`config.mk`:
```
export PLATFORM = asap7
export DESIGN_NAME = uart_frame_alu_flat
export DESIGN_NICKNAME = d
export VERILOG_FILES = /design/src/rtl/uart_frame_alu_if.sv /design/src/rtl/uart_frame_alu.sv /design/src/flat_wrapper.sv
export SDC_FILE = /design/constraint.sdc
export NUM_CORES = 1
export LEC_CHECK = 0
export BUFFER_PORTS_ARGS = -buffer_cell BUFx4_ASAP7_75t_R
export CORE_ASPECT_RATIO = 1.1
export CORE_MARGIN = 1.5
export CORE_UTILIZATION = 35
export CORNER = TC
export DETAILED_ROUTE_END_ITERATION = 16
export PLACE_DENSITY_LB_ADDON = 0.12
export SLEW_MARGIN = 20
export SYNTH_ARGS = -nofsm -noshare
export SYNTH_HDL_FRONTEND = slang
export SYNTH_SLANG_ARGS = --single-unit
export TNS_END_PERCENT = 1
```
`constraint.sdc`:
```
# times in ps, capacitances in fF
create_clock -name sys_clk -period 4760 [get_ports sys_clk]
set_input_delay 476 -clock sys_clk [delete_from_list [all_inputs] [get_ports sys_clk]]
set_output_delay 476 -clock sys_clk [all_outputs]
set_load 1 [all_outputs]
```
`src/rtl/uart_frame_alu_if.sv`:
```
// ============================================================================
// uart_frame_alu_if : byte-stream handshake bundle for uart_frame_alu
// Revision: 1.0
// ============================================================================
`default_nettype none

interface uart_frame_alu_if;
    logic       rx_valid;
    logic [7:0] rx_byte;
    logic [7:0] tx_byte;
    logic       tx_valid;
    logic       tx_ready;
    logic       busy;
    logic       op_done;
    logic       frame_err;
    logic       rx_drop;

    modport master (
        output rx_valid, rx_byte, tx_ready,
        input  tx_byte, tx_valid, busy, op_done, frame_err, rx_drop
    );

    modport slave (
        input  rx_valid, rx_byte, tx_ready,
        output tx_byte, tx_valid, busy, op_done, frame_err, rx_drop
    );
endinterface

`default_nettype wire

```
`src/rtl/uart_frame_alu.sv`:
```
// ============================================================================
// uart_frame_alu : collects opcode/A/B byte frame, executes one integer op,
//                  streams back a status byte and the result LSB first.
// Revision: 1.0
// ============================================================================
`default_nettype none

module uart_frame_alu #(
    parameter int OPER_W      = 32,
    parameter int TIMEOUT_CYC = 1_000_000
) (
    input  logic             sys_clk,
    input  logic             rst,
    uart_frame_alu_if.slave  bus
);
    localparam int NB = OPER_W / 8;
    localparam int CW = $clog2(NB + 1);
    localparam int TW = $clog2(TIMEOUT_CYC + 1);
    localparam logic signed [OPER_W+3:0] c_nine = (OPER_W+4)'(9);
    localparam logic signed [OPER_W+3:0] c_five = (OPER_W+4)'(5);

    typedef enum logic [2:0] {
        S_IDLE = 3'd0,
        S_RX_A = 3'd1,
        S_RX_B = 3'd2,
        S_EXEC = 3'd3,
        S_TX   = 3'd4
    } state_t;

    state_t              r_state, w_next;
    logic [CW-1:0]       r_cnt;
    logic [CW-1:0]       w_cnt_inc;
    logic [TW-1:0]       r_tmo;
    logic [7:0]          r_op;
    logic [OPER_W-1:0]   r_a, r_b, r_res;
    logic                r_flag, r_bad;
    logic [7:0]          r_tx_byte;
    logic                r_tx_valid, r_op_done, r_frame_err, r_rx_drop;
    logic                w_timeout, w_last_rx, w_last_tx;
    logic [OPER_W-1:0]   w_res;
    logic                w_flag, w_bad;
    logic [OPER_W:0]     w_sum;
    logic signed [OPER_W+3:0] w_ext, w_mul, w_quo;
    logic [7:0]          w_resp [0:NB];

    assign w_cnt_inc = r_cnt + 1'b1;
    assign w_timeout = ((r_state == S_RX_A) || (r_state == S_RX_B)) &&
                       (r_tmo == TW'(TIMEOUT_CYC));
    assign w_last_rx = bus.rx_valid && (r_cnt == CW'(NB - 1));
    assign w_last_tx = r_tx_valid && bus.tx_ready && (r_cnt == CW'(NB));

    always_ff @(posedge sys_clk or posedge rst) begin
        if (rst) r_state <= S_IDLE;
        else     r_state <= w_next;
    end

    always_comb begin
        w_next = r_state;
        case (r_state)
            S_IDLE: if (bus.rx_valid) w_next = S_RX_A;
            S_RX_A: begin
                if (w_timeout)      w_next = S_IDLE;
                else if (w_last_rx) w_next = S_RX_B;
            end
            S_RX_B: begin
                if (w_timeout)      w_next = S_IDLE;
                else if (w_last_rx) w_next = S_EXEC;
            end
            S_EXEC: w_next = S_TX;
            S_TX:   if (w_last_tx) w_next = S_IDLE;
            default: w_next = S_IDLE;
        endcase
    end

    // Celsius-to-Fahrenheit runs 4 bits wider so A*9 cannot overflow; '/' truncates toward zero
    always_comb begin
        w_sum  = {1'b0, r_a} + {1'b0, r_b};
        w_ext  = {{4{r_a[OPER_W-1]}}, r_a};
        w_mul  = w_ext * c_nine;
        w_quo  = w_mul / c_five;
        w_res  = '0;
        w_flag = 1'b0;
        w_bad  = 1'b0;
        case (r_op)
            8'h00: w_res = r_a;
            8'h01: begin
                w_res  = w_sum[OPER_W-1:0];
                w_flag = w_sum[OPER_W];
            end
            8'h02: begin
                w_res  = r_a - r_b;
                w_flag = (r_a < r_b);
            end
            8'h03: w_res = r_a & r_b;
            8'h04: w_res = r_a | r_b;
            8'h05: w_res = r_a ^ r_b;
            8'h06: w_res = OPER_W'(w_quo) + OPER_W'(32);
            default: w_bad = 1'b1;
        endcase
    end

    assign w_resp[0] = {r_bad, 6'b000000, r_flag};
    for (genvar gi = 0; gi < NB; gi++) begin : g_resp
        assign w_resp[gi+1] = r_res[gi*8 +: 8];
    end

    always_ff @(posedge sys_clk or posedge rst) begin
        if (rst) begin
            r_cnt       <= '0;
            r_tmo       <= '0;
            r_op        <= '0;
            r_a         <= '0;
            r_b         <= '0;
            r_res       <= '0;
            r_flag      <= 1'b0;
            r_bad       <= 1'b0;
            r_tx_byte   <= '0;
            r_tx_valid  <= 1'b0;
            r_op_done   <= 1'b0;
            r_frame_err <= 1'b0;
            r_rx_drop   <= 1'b0;
        end else begin
            r_op_done   <= 1'b0;
            r_frame_err <= 1'b0;
            r_rx_drop   <= 1'b0;
            case (r_state)
                S_IDLE: begin
                    r_cnt <= '0;
                    r_tmo <= '0;
                    if (bus.rx_valid) r_op <= bus.rx_byte;
                end
                S_RX_A, S_RX_B: begin
                    if (w_timeout) begin
                        r_frame_err <= 1'b1;
                        r_cnt       <= '0;
                        r_tmo       <= '0;
                    end else if (bus.rx_valid) begin
                        r_tmo <= '0;
                        if (r_state == S_RX_A) r_a[{r_cnt, 3'b000} +: 8] <= bus.rx_byte;
                        else                   r_b[{r_cnt, 3'b000} +: 8] <= bus.rx_byte;
                        r_cnt <= w_last_rx ? '0 : w_cnt_inc;
                    end else begin
                        r_tmo <= r_tmo + 1'b1;
                    end
                end
                S_EXEC: begin
                    r_res     <= w_res;
                    r_flag    <= w_flag;
                    r_bad     <= w_bad;
                    r_cnt     <= '0;
                    r_rx_drop <= bus.rx_valid;
                end
                S_TX: begin
                    r_rx_drop <= bus.rx_valid;
                    if (!r_tx_valid) begin
                        r_tx_byte  <= w_resp[r_cnt];
                        r_tx_valid <= 1'b1;
                    end else if (bus.tx_ready) begin
                        if (r_cnt == CW'(NB)) begin
                            r_tx_valid <= 1'b0;
                            r_op_done  <= 1'b1;
                            r_cnt      <= '0;
                        end else begin
                            r_cnt     <= w_cnt_inc;
                            r_tx_byte <= w_resp[w_cnt_inc];
                        end
                    end
                end
                default: r_cnt <= '0;
            endcase
        end
    end

    assign bus.tx_byte   = r_tx_byte;
    assign bus.tx_valid  = r_tx_valid;
    assign bus.busy      = (r_state != S_IDLE);
    assign bus.op_done   = r_op_done;
    assign bus.frame_err = r_frame_err;
    assign bus.rx_drop   = r_rx_drop;

endmodule

`default_nettype wire

```
`src/flat_wrapper.sv`:
```
// flat-port wrapper written by rule: the top's interface ports become plain ports
module uart_frame_alu_flat 
#(
    parameter int OPER_W      = 32,
    parameter int TIMEOUT_CYC = 1_000_000
)
  (sys_clk, rst, bus_rx_valid, bus_rx_byte, bus_tx_ready, bus_tx_byte, bus_tx_valid, bus_busy, bus_op_done, bus_frame_err, bus_rx_drop);
  uart_frame_alu_if bus_i ();
  input  logic sys_clk;
  input  logic rst;
  input wire logic [$bits(bus_i.rx_valid)-1:0] bus_rx_valid;
  input wire logic [$bits(bus_i.rx_byte)-1:0] bus_rx_byte;
  input wire logic [$bits(bus_i.tx_ready)-1:0] bus_tx_ready;
  output wire logic [$bits(bus_i.tx_byte)-1:0] bus_tx_byte;
  output wire logic [$bits(bus_i.tx_valid)-1:0] bus_tx_valid;
  output wire logic [$bits(bus_i.busy)-1:0] bus_busy;
  output wire logic [$bits(bus_i.op_done)-1:0] bus_op_done;
  output wire logic [$bits(bus_i.frame_err)-1:0] bus_frame_err;
  output wire logic [$bits(bus_i.rx_drop)-1:0] bus_rx_drop;
  assign bus_i.rx_valid = bus_rx_valid;
  assign bus_i.rx_byte = bus_rx_byte;
  assign bus_i.tx_ready = bus_tx_ready;
  assign bus_tx_byte = bus_i.tx_byte;
  assign bus_tx_valid = bus_i.tx_valid;
  assign bus_busy = bus_i.busy;
  assign bus_op_done = bus_i.op_done;
  assign bus_frame_err = bus_i.frame_err;
  assign bus_rx_drop = bus_i.rx_drop;
  uart_frame_alu #(.OPER_W(OPER_W), .TIMEOUT_CYC(TIMEOUT_CYC)) u_core (.sys_clk(sys_clk), .rst(rst), .bus(bus_i));
endmodule
```
# --- Word-level counts from Yosys, hierarchy flattened ---
# Index checks and enable logic that the tools add are counted.
op_classes:
  n_addsub: 6
  n_mul: 1
  div_mod_pow: 1
  order_cmp: 3
  eq_ne: 22
  shifts: 2
  n_mux: 41
  n_bitwise: 7
  reduce_logical: 18
ops:
  columns: ["op", "count"]
  rows:
  - ["32-bit case mux with 7 select lines", 1]
  - ["32-bit bitwise mux", 2]
  - ["8-bit 2-to-1 mux", 7]
  - ["8-bit binary-select mux with 3-bit select", 2]
  - ["20-bit 2-to-1 mux", 2]
  - ["20-bit case mux with 2 select lines", 1]
  - ["36-bit by 4-bit divider with 36-bit output, second input constant", 1]
  - ["32-bit by 5-bit multiplier with 36-bit output, second input constant", 1]
  - ["3-bit 2-to-1 mux", 12]
  - ["32-bit by 32-bit adder with 33-bit output", 1]
  - ["32-bit by 7-bit adder with 32-bit output, second input constant", 1]
  - ["32-bit bitwise AND", 1]
  - ["32-bit less-than comparator", 1]
  - ["32-bit OR", 1]
  - ["8-bit by 8-bit variable shift with 32-bit output, first input constant", 1]
  - ["8-bit by 8-bit indexed part select with 32-bit output", 1]
  - ["32-bit subtractor", 1]
  - ["32-bit XOR", 1]
  - ["8-bit by 3-bit equality test with 1-bit output, second input constant", 3]
  - ["20-bit by 1-bit adder with 20-bit output, second input constant", 1]
  - ["20-bit equality test, second input constant", 1]
  - ["8-bit by 2-bit equality test with 1-bit output, second input constant", 2]
  - ["3-bit case mux with 5 select lines", 1]
  - ["4-bit AND reduction", 3]
  - ["26 further kinds", 52]
word_totals:
  regBits: 144
  latchBits: 0
  ramBits: 0
  romBits: 0
  inputBits: 12
  output_inout_bits: 13
  word_cells: 115
  memories: 0

# --- Depth between registers and ports, before layout ---
# Gate-level depths: netlist of run 1.
depth:
  word_depth: 8
  depth_mapped: 69
  depth_no_buf: 56

# --- Least setup slack after synthesis of run 1 ---
# No wires, ideal clock.
synth_path:
  kind: "register -> register"
  start: "reg u_core.r_a[4]"
  end: "reg u_core.r_res[26]"
  setup_time_ps: 25.8
  t_arrival_ps: 2236.1
  required_ps: 4734.2
  setup_slack_ps: 2498.1
  path_stages_with_launch: 65
  n_path_buf: 8
  period_less_slack_ps: 2261.9
  cell_sequence: "DFFASRHQNx1 -> BUFx3 -> BUFx2 -> XNOR2x2 -> OR2x2 -> FAx1 -> INVx1 -> AND2x2 -> AND2x2 -> NAND3x1 -> OR4x1 -> OR5x1 -> OR5x1 -> AO211x2 -> BUFx6f -> OR3x2 -> AOI22x1 -> AO33x2 -> (+29 left out) -> AOI22x1 -> AND4x1 -> BUFx2 -> XNOR2x2 -> OA211x2 -> OR5x1 -> AO22x2 -> AND2x2 -> AOI211x1 -> AND3x1 -> BUFx6f -> AOI211x1 -> OR3x1 -> OR4x1 -> OR5x1 -> XNOR2x1 -> OA211x2 -> AOI21x1"
synth_between:
  elab_chain_len: 4
  elab_cells_between_ends: 6
  cone_classes: "add/sub: 3; mul: 1; div: 1; mux: 1"
synth_lines:
  columns: ["item", "line_no", "rtl"]
  rows:
  - ["start, declared", "uart_frame_alu.sv:35", "logic [OPER_W-1:0] r_a, r_b, r_res;"]
  - ["start signal, assigned by index", "uart_frame_alu.sv:139", "if (r_state == S_RX_A) r_a[{r_cnt, 3'b000} +: 8] <= bus.rx_byte;"]
  - ["32-bit by 5-bit multiplier with 36-bit output", "uart_frame_alu.sv:79", "w_mul = w_ext * c_nine;"]
  - ["36-bit by 4-bit divider with 36-bit output", "uart_frame_alu.sv:80", "w_quo = w_mul / c_five;"]
  - ["32-bit by 7-bit adder with 32-bit output", "uart_frame_alu.sv:97", "8'h06: w_res = OPER_W'(w_quo) + OPER_W'(32);"]
  - ["32-bit case mux with 7 select lines (*)", "uart_frame_alu.sv:84", "case (r_op)"]
  - ["end signal, assigned", "uart_frame_alu.sv:147", "r_res <= w_res;"]
  - ["end, declared", "uart_frame_alu.sv:35", null]
# Every way passes the cells marked *; elsewhere a longest branch is shown, timed or not.
# A chain may end at the register's enable or synchronous reset.

# --- Final worst setup path of run 1 ---
# Same ends and word-level chain as after synthesis.

==> results of run 1 <==
-- synthesized netlist by cell type, types with 25 or more instances --
master       count  area [sq um]
BUFx2          183          13.3
NOR3x1          25          4.01
AOI211x1        38          6.65
XNOR2x2        164          26.3
AND3x1         141          12.3
OAI21x1         57          6.65
OR5x1           29          3.38
AO221x1         71          10.4
NOR2x1          90          7.87
NAND2x1        167          14.6
OR4x1           67          6.84
AND4x1          81          8.27
MAJx2          134          17.6
AO21x1         261          22.8
AOI21x1         47          5.48
XOR2x2          76          12.2
OA211x2        102          11.9
AND2x2         139          12.2
INVx1          177          7.74
DFFASRHQNx1    144          54.6
AO211x2         28          6.53
OA21x2         220          22.5
OR2x2           53          4.64
OR3x1          123          10.8
-- per-stage QoR --
step           cell area, sq um  setup slack [ps]  hold slack (ps)
3_3_place_gp                352              2228             56.4
4_1_cts                     359              2188             56.9
2_1_floorplan               356              2498             54.7
6_report                    359              2166             56.1
5_1_grt                     359              2083             57.9
3_5_place_dp                352              2193             56.8
-- logic make-up (layout without fill, tap and decap cells) --
kind of cell               Yosys count  in the layout  synth area share
adders and majority gates          140            140            0.0537
xor gates and xnor gates           247            247             0.113
AOI/OAI and AO/OA                  990            990             0.344
and+or+nand+nor                    965            965             0.263
DFF                                144            144             0.156
other                                1            144          0.000125
buffers and inverters              391            241            0.0700
-- layer usage --
metal / routed length [um] / share of wire
M2: 3960 / 0.40
M5: 100 / 0.010
M7: 0 / 0
M4: 615 / 0.063
M6: 0 / 0
M3: 5150 / 0.52
-- worst max-delay path by stage --
stage | start | depth (start not counted) | slack (ps) | to
6_report | u_core.r_a[4] | 55 | 2166 | u_core.r_res[26]
3_3_place_gp | u_core.r_a[4] | 55 | 2228 | u_core.r_res[26]
4_1_cts | u_core.r_a[4] | 55 | 2188 | u_core.r_res[26]
3_5_place_dp | u_core.r_a[4] | 55 | 2193 | u_core.r_res[26]
5_1_grt | u_core.r_a[4] | 55 | 2083 | u_core.r_res[26]
2_1_floorplan | u_core.r_a[4] | 64 | 2498 | u_core.r_res[26]
-- worst max-delay path: cells and delay by family, from the launching register on --
family | cells | cell delay (ps)
buffers and inverters | 1 | 34
flip-flops | 1 | 119
AND/OR/NAND/NOR | 27 | 1205
XOR/XNOR | 2 | 83
AO/OA/AOI/OAI | 23 | 977
adder cells (fa/ha/maj) | 2 | 121
-- cell type report --
cell class	instances	area (sq um)	area share
tap	306	8.92	0.0248
timing repair buffer	34	3.32	0.00926
clock buffer	24	6.28	0.0175
sequential	144	54.6	0.152
tie	144	6.30	0.0175
multi-input combinational	2342	271	0.755
inverter	177	7.80	0.0217
clock inverter	6	0.787	0.00219
-- state kept, by name, summed over array words and instances (netlist names) --
register	count
u_core.r_bad	1
u_core.bus.tx_valid	1
u_core.r_cnt	3
u_core.r_tmo	20
u_core.r_op	8
u_core.bus.rx_drop	1
u_core.r_flag	1
u_core.r_state	3
u_core.bus.tx_byte	8
u_core.r_res	32
u_core.r_b	32
u_core.r_a	32
u_core.bus.frame_err	1
u_core.bus.op_done	1
==> results.ini, run 1 <==
[outcome]
status=finished clean

[grt]
grt_max_degree=79
busiest_layer=M2
m4_usage=0.0101
grt_util_m2=0.225
grt-ovfl-total=0
grt_pass1_vias=24600
grt_pass1_wl_um=14500
gr-usage-m3=0.206
grt_usage=0.0942

[clocking]
cts_buffers=17
hold_buffers=0
cts_tree=done
cts.sink_count=144
cts_setup_buffers=0
clockBufferDepth=2
path_clk_slew_ps=13
htree_levels=4
ctsResizeCount=0
cts_root_buf=BUFx8
clkLatencyLatePin_ps=84

[synthesis]
synthCells=2878
ys.flop_type=DFFASRHQNx1
yosysSeqAreaShare=0.156
synth_area_per_cell_sq_um=0.122
synthArstFlopShare=1.00
synth_warnings=1
synthDistinctLibCells=55
ys_seq_elements=144
syn-cell-area_sq_um=350

[final_layout]
final_core_util=0.362
final_common_cell=AO21x1
fin_cells=3177
finalNetCount=2878
area_growth_pct=2.53
antenna_cells=0
fillers=4878
layout_common_cells=AO21x1 (261), OA21x2 (220), INVx1 (175), NAND2x1 (167), XNOR2x2 (164)
drive_gt1_frac=0.374

[timing]
setup_tns_ps=0
slew_headroom=0.176
clock_skew_ps=8.24
fin_crit_ps=2594
setup_viol=0
hold_viol=0
max_freq_mhz=385
slew_viol_final=0
timing.final.crit_share=0.545
tightest_slew_ps=264
rsz0062_at_grt=no

[floorplan]
core_sq_um=993
die_area_sq_um=1200
io_pins=25
die_h_um=36.2
fp.dieW_um=33.2
fp-row-count=122
start_util=0.353

[drt]
finalWirelength_um=9820
antenna_left=0
dr.pass1.iters=4
num_vias=28800
wl_per_cell_um=3.09
drc=0
drt-vias-per-instance=9.07
first_iter_violations=736

[critical_path]
rr_endpoint=u_core.r_res[26]
start_kind=flop
end_kind=flop
slowest_stage=DFFASRHQNx1
cp.required_ps=4815
reg2reg_depth=55
crit_arrival_ps=2649
slowest_delay_ps=119
critical_path_class=reg -> reg
crit_fanout=17
r2r_start=u_core.r_a[4]
ff2ff_setup_slack_ps=2166

[place]
io_buffers=24
hpwl_um=7400
gp_congestion=0.584
dpl.cell_count=3147

[min_path]
worst_hold_startpoint=u_core.bus.tx_byte[0]
hold_class=reg -> reg
worstHoldPathCells=1
hold_path_end=u_core.bus.tx_byte[0]

[run]
maxCapViolations=0

Power of run 1 is left out: the tool's default activity adds up to more than one toggle a clock period on the data nets, which glitch-free logic cannot reach.
==> run 2: changes to the inputs <==
Clock period 4760 ps to 2180 ps, I/O delays scaled along.
==> run 2 against run 1 <==
Effect of this change:
- the flow now finishes with violations (setup timing)
- cell count rose by 16%
- setup slack got worse by 2200 ps
- maximum frequency rose by 17%
- final area rose by 14%
- die area did not move
- count of clock-buffer cells in the layout fell by 6
- first-iteration DRC count rose by 8.0%
- via count rose by 7.5%
- clock skew rose by 12 ps
- global-route usage rose by 0.54 points
- utilization rose by 5.0 points
- critical path type unchanged
- largest cell class unchanged
==> results.ini, run 2 (synthesis results as in run 1) <==
[run]
maxCapViolations=0  ; unchanged

[timing]
clock_skew_ps=20.1  ; was 8.24 ps
setup_viol=12  ; was 0
fin_crit_ps=2213  ; was 2594 ps
rsz0062_at_grt=yes  ; was no
finalWorstSetupSlack_ps=-32.6  ; was 2166 ps
slew_viol_final=0  ; unchanged
max_freq_mhz=452  ; was 385 MHz
timing.final.crit_share=1.01  ; was 0.545
tightest_slew_ps=227  ; was 264 ps
hold_viol=0  ; unchanged
slew_headroom=0.290  ; was 0.176

[min_path]
worstHoldPathCells=1  ; unchanged
hold_class=reg -> reg  ; unchanged
worst_hold_startpoint=u_core.r_res[2]  ; was u_core.bus.tx_byte[0]
hold_path_end=u_core.r_res[2]  ; was u_core.bus.tx_byte[0]

[floorplan]
start_util=0.353  ; unchanged
fp.dieW_um=33.2  ; unchanged
io_pins=25  ; unchanged
core_sq_um=993  ; unchanged
die_h_um=36.2  ; unchanged
die_area_sq_um=1200  ; unchanged
fp-row-count=122  ; unchanged

[drt]
num_vias=31000  ; was 28800
top_layer=M5
drt-vias-per-instance=8.41  ; was 9.07
first_iter_violations=795  ; was 736
wl_m4_um=749  ; was 615 um
drc=0  ; unchanged
m2Wirelength_um=4030  ; was 3960 um
dr.pass1.iters=5  ; was 4
routed-wl-m3_um=5410  ; was 5150 um
wl_per_cell_um=2.81  ; was 3.09 um
antenna_left=0  ; unchanged
finalWirelength_um=10300  ; was 9820 um

[final_layout]
regArea_sq_um=54.6  ; unchanged
drive_gt1_frac=0.480  ; was 0.374
antenna_cells=0  ; unchanged
finalNetCount=3380  ; was 2878
reg_top3=u_core.r_a (32), u_core.r_b (32), u_core.r_res (32)  ; unchanged
area_growth_pct=16.7  ; was 2.53%
multiInputGateArea_sq_um=274  ; was 271 sq um
layout_common_cells=BUFx3 (472), AO21x1 (256), OA21x2 (220), INVx1 (174), XNOR2x2 (164)  ; was AO21x1 (261), OA21x2 (220), INVx1 (175), NAND2x1 (167), XNOR2x2 (164)
final_common_cell=BUFx3  ; was AO21x1
fillers=4985  ; was 4878

[clocking]
cts_tree=done  ; unchanged
cts.sink_count=144  ; unchanged
path_clk_slew_ps=15  ; was 13 ps
clkLatencyLatePin_ps=91  ; was 84 ps
cts_root_buf=BUFx8  ; unchanged
cts_buffers=17  ; unchanged
htree_levels=4  ; unchanged
clockBufferDepth=2  ; unchanged
hold_buffers=0  ; unchanged

[outcome]
violations=setup timing
status=finished, violations left  ; was finished clean

[critical_path]
cp.required_ps=2229  ; was 4815 ps
rr_endpoint=u_core.r_res[31]  ; was u_core.r_res[26]
critPathLaunch=u_core.r_a[3]  ; was u_core.r_a[4]
slowest_delay_ps=65  ; was 119 ps
r2r_start=u_core.r_a[3]  ; was u_core.r_a[4]
ff2ff_setup_slack_ps=-33  ; was 2166 ps
crit_arrival_ps=2262  ; was 2649 ps
crit_fanout=6  ; was 17
reg2reg_depth=65  ; was 55
end_kind=flop  ; unchanged
critical_path_class=reg -> reg  ; unchanged
start_kind=flop  ; unchanged
slowest_stage=DFFASRHQNx1  ; unchanged
critical_path.most_common_cell=BUFx3

[place]
gp_congestion=0.602  ; was 0.584
io_buffers=24  ; unchanged
pre_cts_ws_ps=-59.0  ; was 2193 ps
hpwl_um=7960  ; was 7400 um

[grt]
grt_max_degree=78  ; was 79
grt_usage=0.0996  ; was 0.0942
grt_pass1_wl_um=15400  ; was 14500 um
grt-ovfl-total=0  ; unchanged
grt_pass1_vias=27300  ; was 24600

-- run 2: worst max-delay path: cells and delay by family, from the launching register on --
family / cells / cell delay (ps)
buf+inv: 11 / 277
xor+xnor: 4 / 152
compound gates: 29 / 894
simple gates: 21 / 766
flops: 1 / 65
-- run 2: stage by stage --
step | hold slack (ps) | std cells | util | setup TNS (ps) | instance area [sq um]
after floorplan | 54.7 | 3021 | - | -406 | 357
after global placement | 56.5 | 3625 | 0.400 | -418 | 397
after detailed placement | 57.1 | 3625 | 0.400 | -697 | 397
after CTS | 56.7 | 3673 | 0.410 | -116 | 407
after global routing | 58.8 | 3681 | 0.412 | -1177 | 409
final | 56.3 | 3681 | 0.412 | -239 | 409
-- run 2: layer usage --
metal / GRT usage / vias up
M4: 0.0144 / 107
M1: - / 11500
M6: 0 / 0
M3: 0.219 / 1628
M5: 0.0136 / 0
M7: 0 / -
M2: 0.231 / 17700
-- run 2: how the worst max path moves through the flow --
stage,slack [ps],depth (start not counted),endpoint
after floorplan,-41,65,u_core.r_res[31]
after global routing,-86,64,u_core.r_res[31]
after CTS,-18,60,u_core.r_res[31]
after detailed placement,-59,59,u_core.r_res[26]
final,-33,65,u_core.r_res[31]
after global placement,-38,60,u_core.r_res[26]
-- run 2: area by class of cell --
cell class                      instances  share of cell area
Clock buffer                           18              0.0135
Clock inverter                         14             0.00560
Inverter                              177              0.0191
Multi-Input combinational cell       2342               0.670
Sequential cell                       144               0.134
Tap cell                              306              0.0218
Tie cell                              144              0.0154
Timing Repair Buffer                  536               0.121
-- run 2: what timing repair did --
action                     in CTS  in global routing
resized for setup              30                 15
pin swaps                      43                 53
setup buffers                  16                  8
gates cloned                    0                  0
setup endpoints to repair      20                 24
Power of run 2 is left out for the same reason.
==> run 3: changes to the inputs <==
Settings changed: ABC_AREA from default to 1, PLACE_DENSITY from default to 0.52, PLACE_DENSITY_LB_ADDON 0.12 to default.
==> run 3 against run 2 <==
Effect of this change:
- the flow still finishes with violations (setup timing)
- cell count grew 7.6%
- highest routed layer unchanged
- critical path depth grew 56
- final area shrank 2.0%
- utilization grew 1.9 points
- critical path type unchanged
- count of clock-buffer cells in the layout grew 6
- via count shrank 13%
==> results.ini, run 3 <==
[run]
maxCapViolations=0  ; unchanged

[final_layout]
layout_common_cells=BUFx3 (577), NOR2x1 (453), INVx1 (419), NAND2x1 (274), AO21x1 (236)  ; was BUFx3 (472), AO21x1 (256), OA21x2 (220), INVx1 (174), XNOR2x2 (164)
drive_gt1_frac=0.330  ; was 0.480
reg_top3=u_core.r_a (32), u_core.r_b (32), u_core.r_res (32)  ; unchanged
final_common_cell=BUFx3  ; unchanged
antenna_cells=0  ; unchanged
area_growth_pct=21.4  ; was 16.7%
fillers=5233  ; was 4985
finalNetCount=3670  ; was 3380

[timing]
finalWorstSetupSlack_ps=-713  ; was -32.6 ps
slew_viol_final=0  ; unchanged
tightest_slew_ps=235  ; was 227 ps
whs_ps=57.7  ; was 56.3 ps
fin_crit_ps=2893  ; was 2213 ps
slew_headroom=0.264  ; was 0.290
clock_skew_ps=16.7  ; was 20.1 ps
timing.final.crit_share=1.33  ; was 1.01
setup_tns_ps=-21489  ; was -239 ps
hold_viol=0  ; unchanged
rsz0062_at_grt=yes  ; unchanged
setup_viol=32  ; was 12
max_freq_mhz=346  ; was 452 MHz

[synthesis]
synth_largest_area_cell=DFFASRHQNx1  ; unchanged
yosys-top-cells-area=DFFASRHQNx1 (17%), NOR2x1 (12%), XOR2x2 (8.7%)  ; was DFFASRHQNx1 (16%), XNOR2x2 (7.5%), AO21x1 (6.5%)
synth-compound-area-share=0.305  ; was 0.344
synth_warnings=1  ; unchanged
ys_seq_elements=144  ; unchanged
synthSimpleGateAreaFrac=0.340  ; was 0.263
yosysSeqAreaShare=0.165  ; was 0.156
synth_adder_area_share=0.00451  ; was 0.0537
synth_comb_area_leader=simple AND/OR/NAND/NOR gates  ; was compound AO/OA/AOI/OAI gates
synth_xor_area_frac=0.0997  ; was 0.113
synth_area_per_cell_sq_um=0.111  ; was 0.122 sq um
synthDistinctLibCells=47  ; was 55
syn-cell-area_sq_um=330  ; was 350 sq um
synth_common_cells=NOR2x1 (458), INVx1 (429), NAND2x1 (280)  ; was AO21x1 (261), OA21x2 (220), BUFx2 (183)
synthCells=2971  ; was 2878
synthArstFlopShare=1.00  ; unchanged
ys.flop_type=DFFASRHQNx1  ; unchanged
synth_top_area_frac=0.165  ; was 0.156
post-synth-top-count-cell=NOR2x1  ; was AO21x1

[grt]
grt_max_degree=84  ; was 78
grt-ovfl-total=0  ; unchanged
grt_pass1_wl_um=12700  ; was 15400 um
grt_usage=0.0874  ; was 0.0996
grt_pass1_vias=24100  ; was 27300

[place]
io_buffers=24  ; unchanged
gp_congestion=0.585  ; was 0.602
hpwl_um=6830  ; was 7960 um

[clocking]
path_clk_slew_ps=14  ; was 15 ps
htree_levels=4  ; unchanged
clkLatencyLatePin_ps=89  ; was 91 ps
clockBufferDepth=2  ; unchanged
cts_root_buf=BUFx8  ; unchanged
cts_tree=done  ; unchanged
cts_buffers=17  ; unchanged
cts.sink_count=144  ; unchanged

[drt]
drc=0  ; unchanged
antenna_left=0  ; unchanged
m2Wirelength_um=3400  ; was 4030 um
finalWirelength_um=8290  ; was 10300 um
first_iter_violations=391  ; was 795
routed-wl-m3_um=4370  ; was 5410 um
wl_m4_um=448  ; was 749 um
wl_per_cell_um=2.09  ; was 2.81 um
num_vias=26800  ; was 31000
drt-vias-per-instance=6.77  ; was 8.41
dr.pass1.iters=4  ; was 5

[critical_path]
critical_path_class=reg -> reg  ; unchanged
cp.required_ps=2237  ; was 2229 ps
slowest_delay_ps=68  ; was 65 ps
end_kind=flop  ; unchanged
start_kind=flop  ; unchanged
crit_fanout=7  ; was 6
slowest_stage=DFFASRHQNx1  ; unchanged
crit_arrival_ps=2949  ; was 2262 ps
critical_path.most_common_cell=AOI21x1  ; was BUFx3

[floorplan]
die_h_um=35.2  ; was 36.2 um
core_sq_um=931  ; was 993 sq um
start_util=0.355  ; was 0.353
die_area_sq_um=1140  ; was 1200 sq um
fp.dieW_um=32.3  ; was 33.2 um
fp-row-count=118  ; was 122
io_pins=25  ; unchanged

[outcome]
violations=setup timing  ; unchanged
status=finished, violations left  ; unchanged

[min_path]
hold_class=reg -> reg  ; unchanged

run 3: cell families (layout without fill, tap and decap cells):
| family | count (synthesis) | after routing |
|---|---|---|
| xor+xnor | 205 | 205 |
| other cells | 1 | 144 |
| fa+ha+maj | 8 | 8 |
| flops | 144 | 144 |
| compound gates | 890 | 890 |
| simple gates | 1176 | 1176 |
| buf+inv | 547 | 1098 |
run 3: critical path: cells and delay by family (launching register included):
| family | cells | cell delay (ps) |
|---|---|---|
| fa+ha+maj | 1 | 67 |
| xor+xnor | 11 | 445 |
| compound gates | 51 | 1109 |
| flops | 1 | 68 |
| buf+inv | 13 | 302 |
| simple gates | 45 | 847 |
run 3: stage by stage:
| step | std cells | utilization | setup slack [ps] | cell area (sq um) |
|---|---|---|---|---|
| floorplan | 3114 | - | -929 | 336 |
| global placement | 3896 | 0.418 | -718 | 389 |
| detailed placement | 3896 | 0.418 | -735 | 389 |
| CTS | 3942 | 0.428 | -727 | 398 |
| global route | 3961 | 0.430 | -868 | 401 |
| finish | 3961 | 0.430 | -713 | 401 |
run 3: layer usage:
metal  part of all wire  GRT usage
M7                    0          0
M6                    0          0
M5               0.0095    0.00948
M4                0.054     0.0105
M3                 0.53      0.194
M2                 0.41      0.204
run 3: repair_timing:
item                       in CTS  in global routing
hold buffers                    0                  0
resized for setup               7                 11
pin swaps                      21                 50
setup buffers                  14                 19
setup endpoints to repair      32                 32
run 3: area by class of cell:
| cell class | count | area [sq um] | share of cell area |
|---|---|---|---|
| clock buffer | 24 | 6.55 | 0.0163 |
| clock inverter | 8 | 0.802 | 0.00200 |
| inverter | 446 | 20.0 | 0.0499 |
| multi-input combinational | 2279 | 248 | 0.619 |
| sequential | 144 | 54.6 | 0.136 |
| tap | 296 | 8.63 | 0.0215 |
| tie | 144 | 6.30 | 0.0157 |
| timing repair buffer | 620 | 55.7 | 0.139 |
run 3: worst paths after layout:
kind	cells past startpoint	start	slack, ps	to
max in group asynchronous	3	rst	1835	u_core.r_res[6]
max reg2reg	121	u_core.r_a[4]	-713	u_core.r_res[30]
min in group asynchronous	2	rst	166	u_core.r_op[7]
max	121	u_core.r_a[4]	-713	u_core.r_res[30]
min reg2reg	1	u_core.bus.tx_byte[6]	58	u_core.bus.tx_byte[6]
min	1	u_core.bus.tx_byte[6]	58	u_core.bus.tx_byte[6]
Power of run 3 is left out for the same reason.
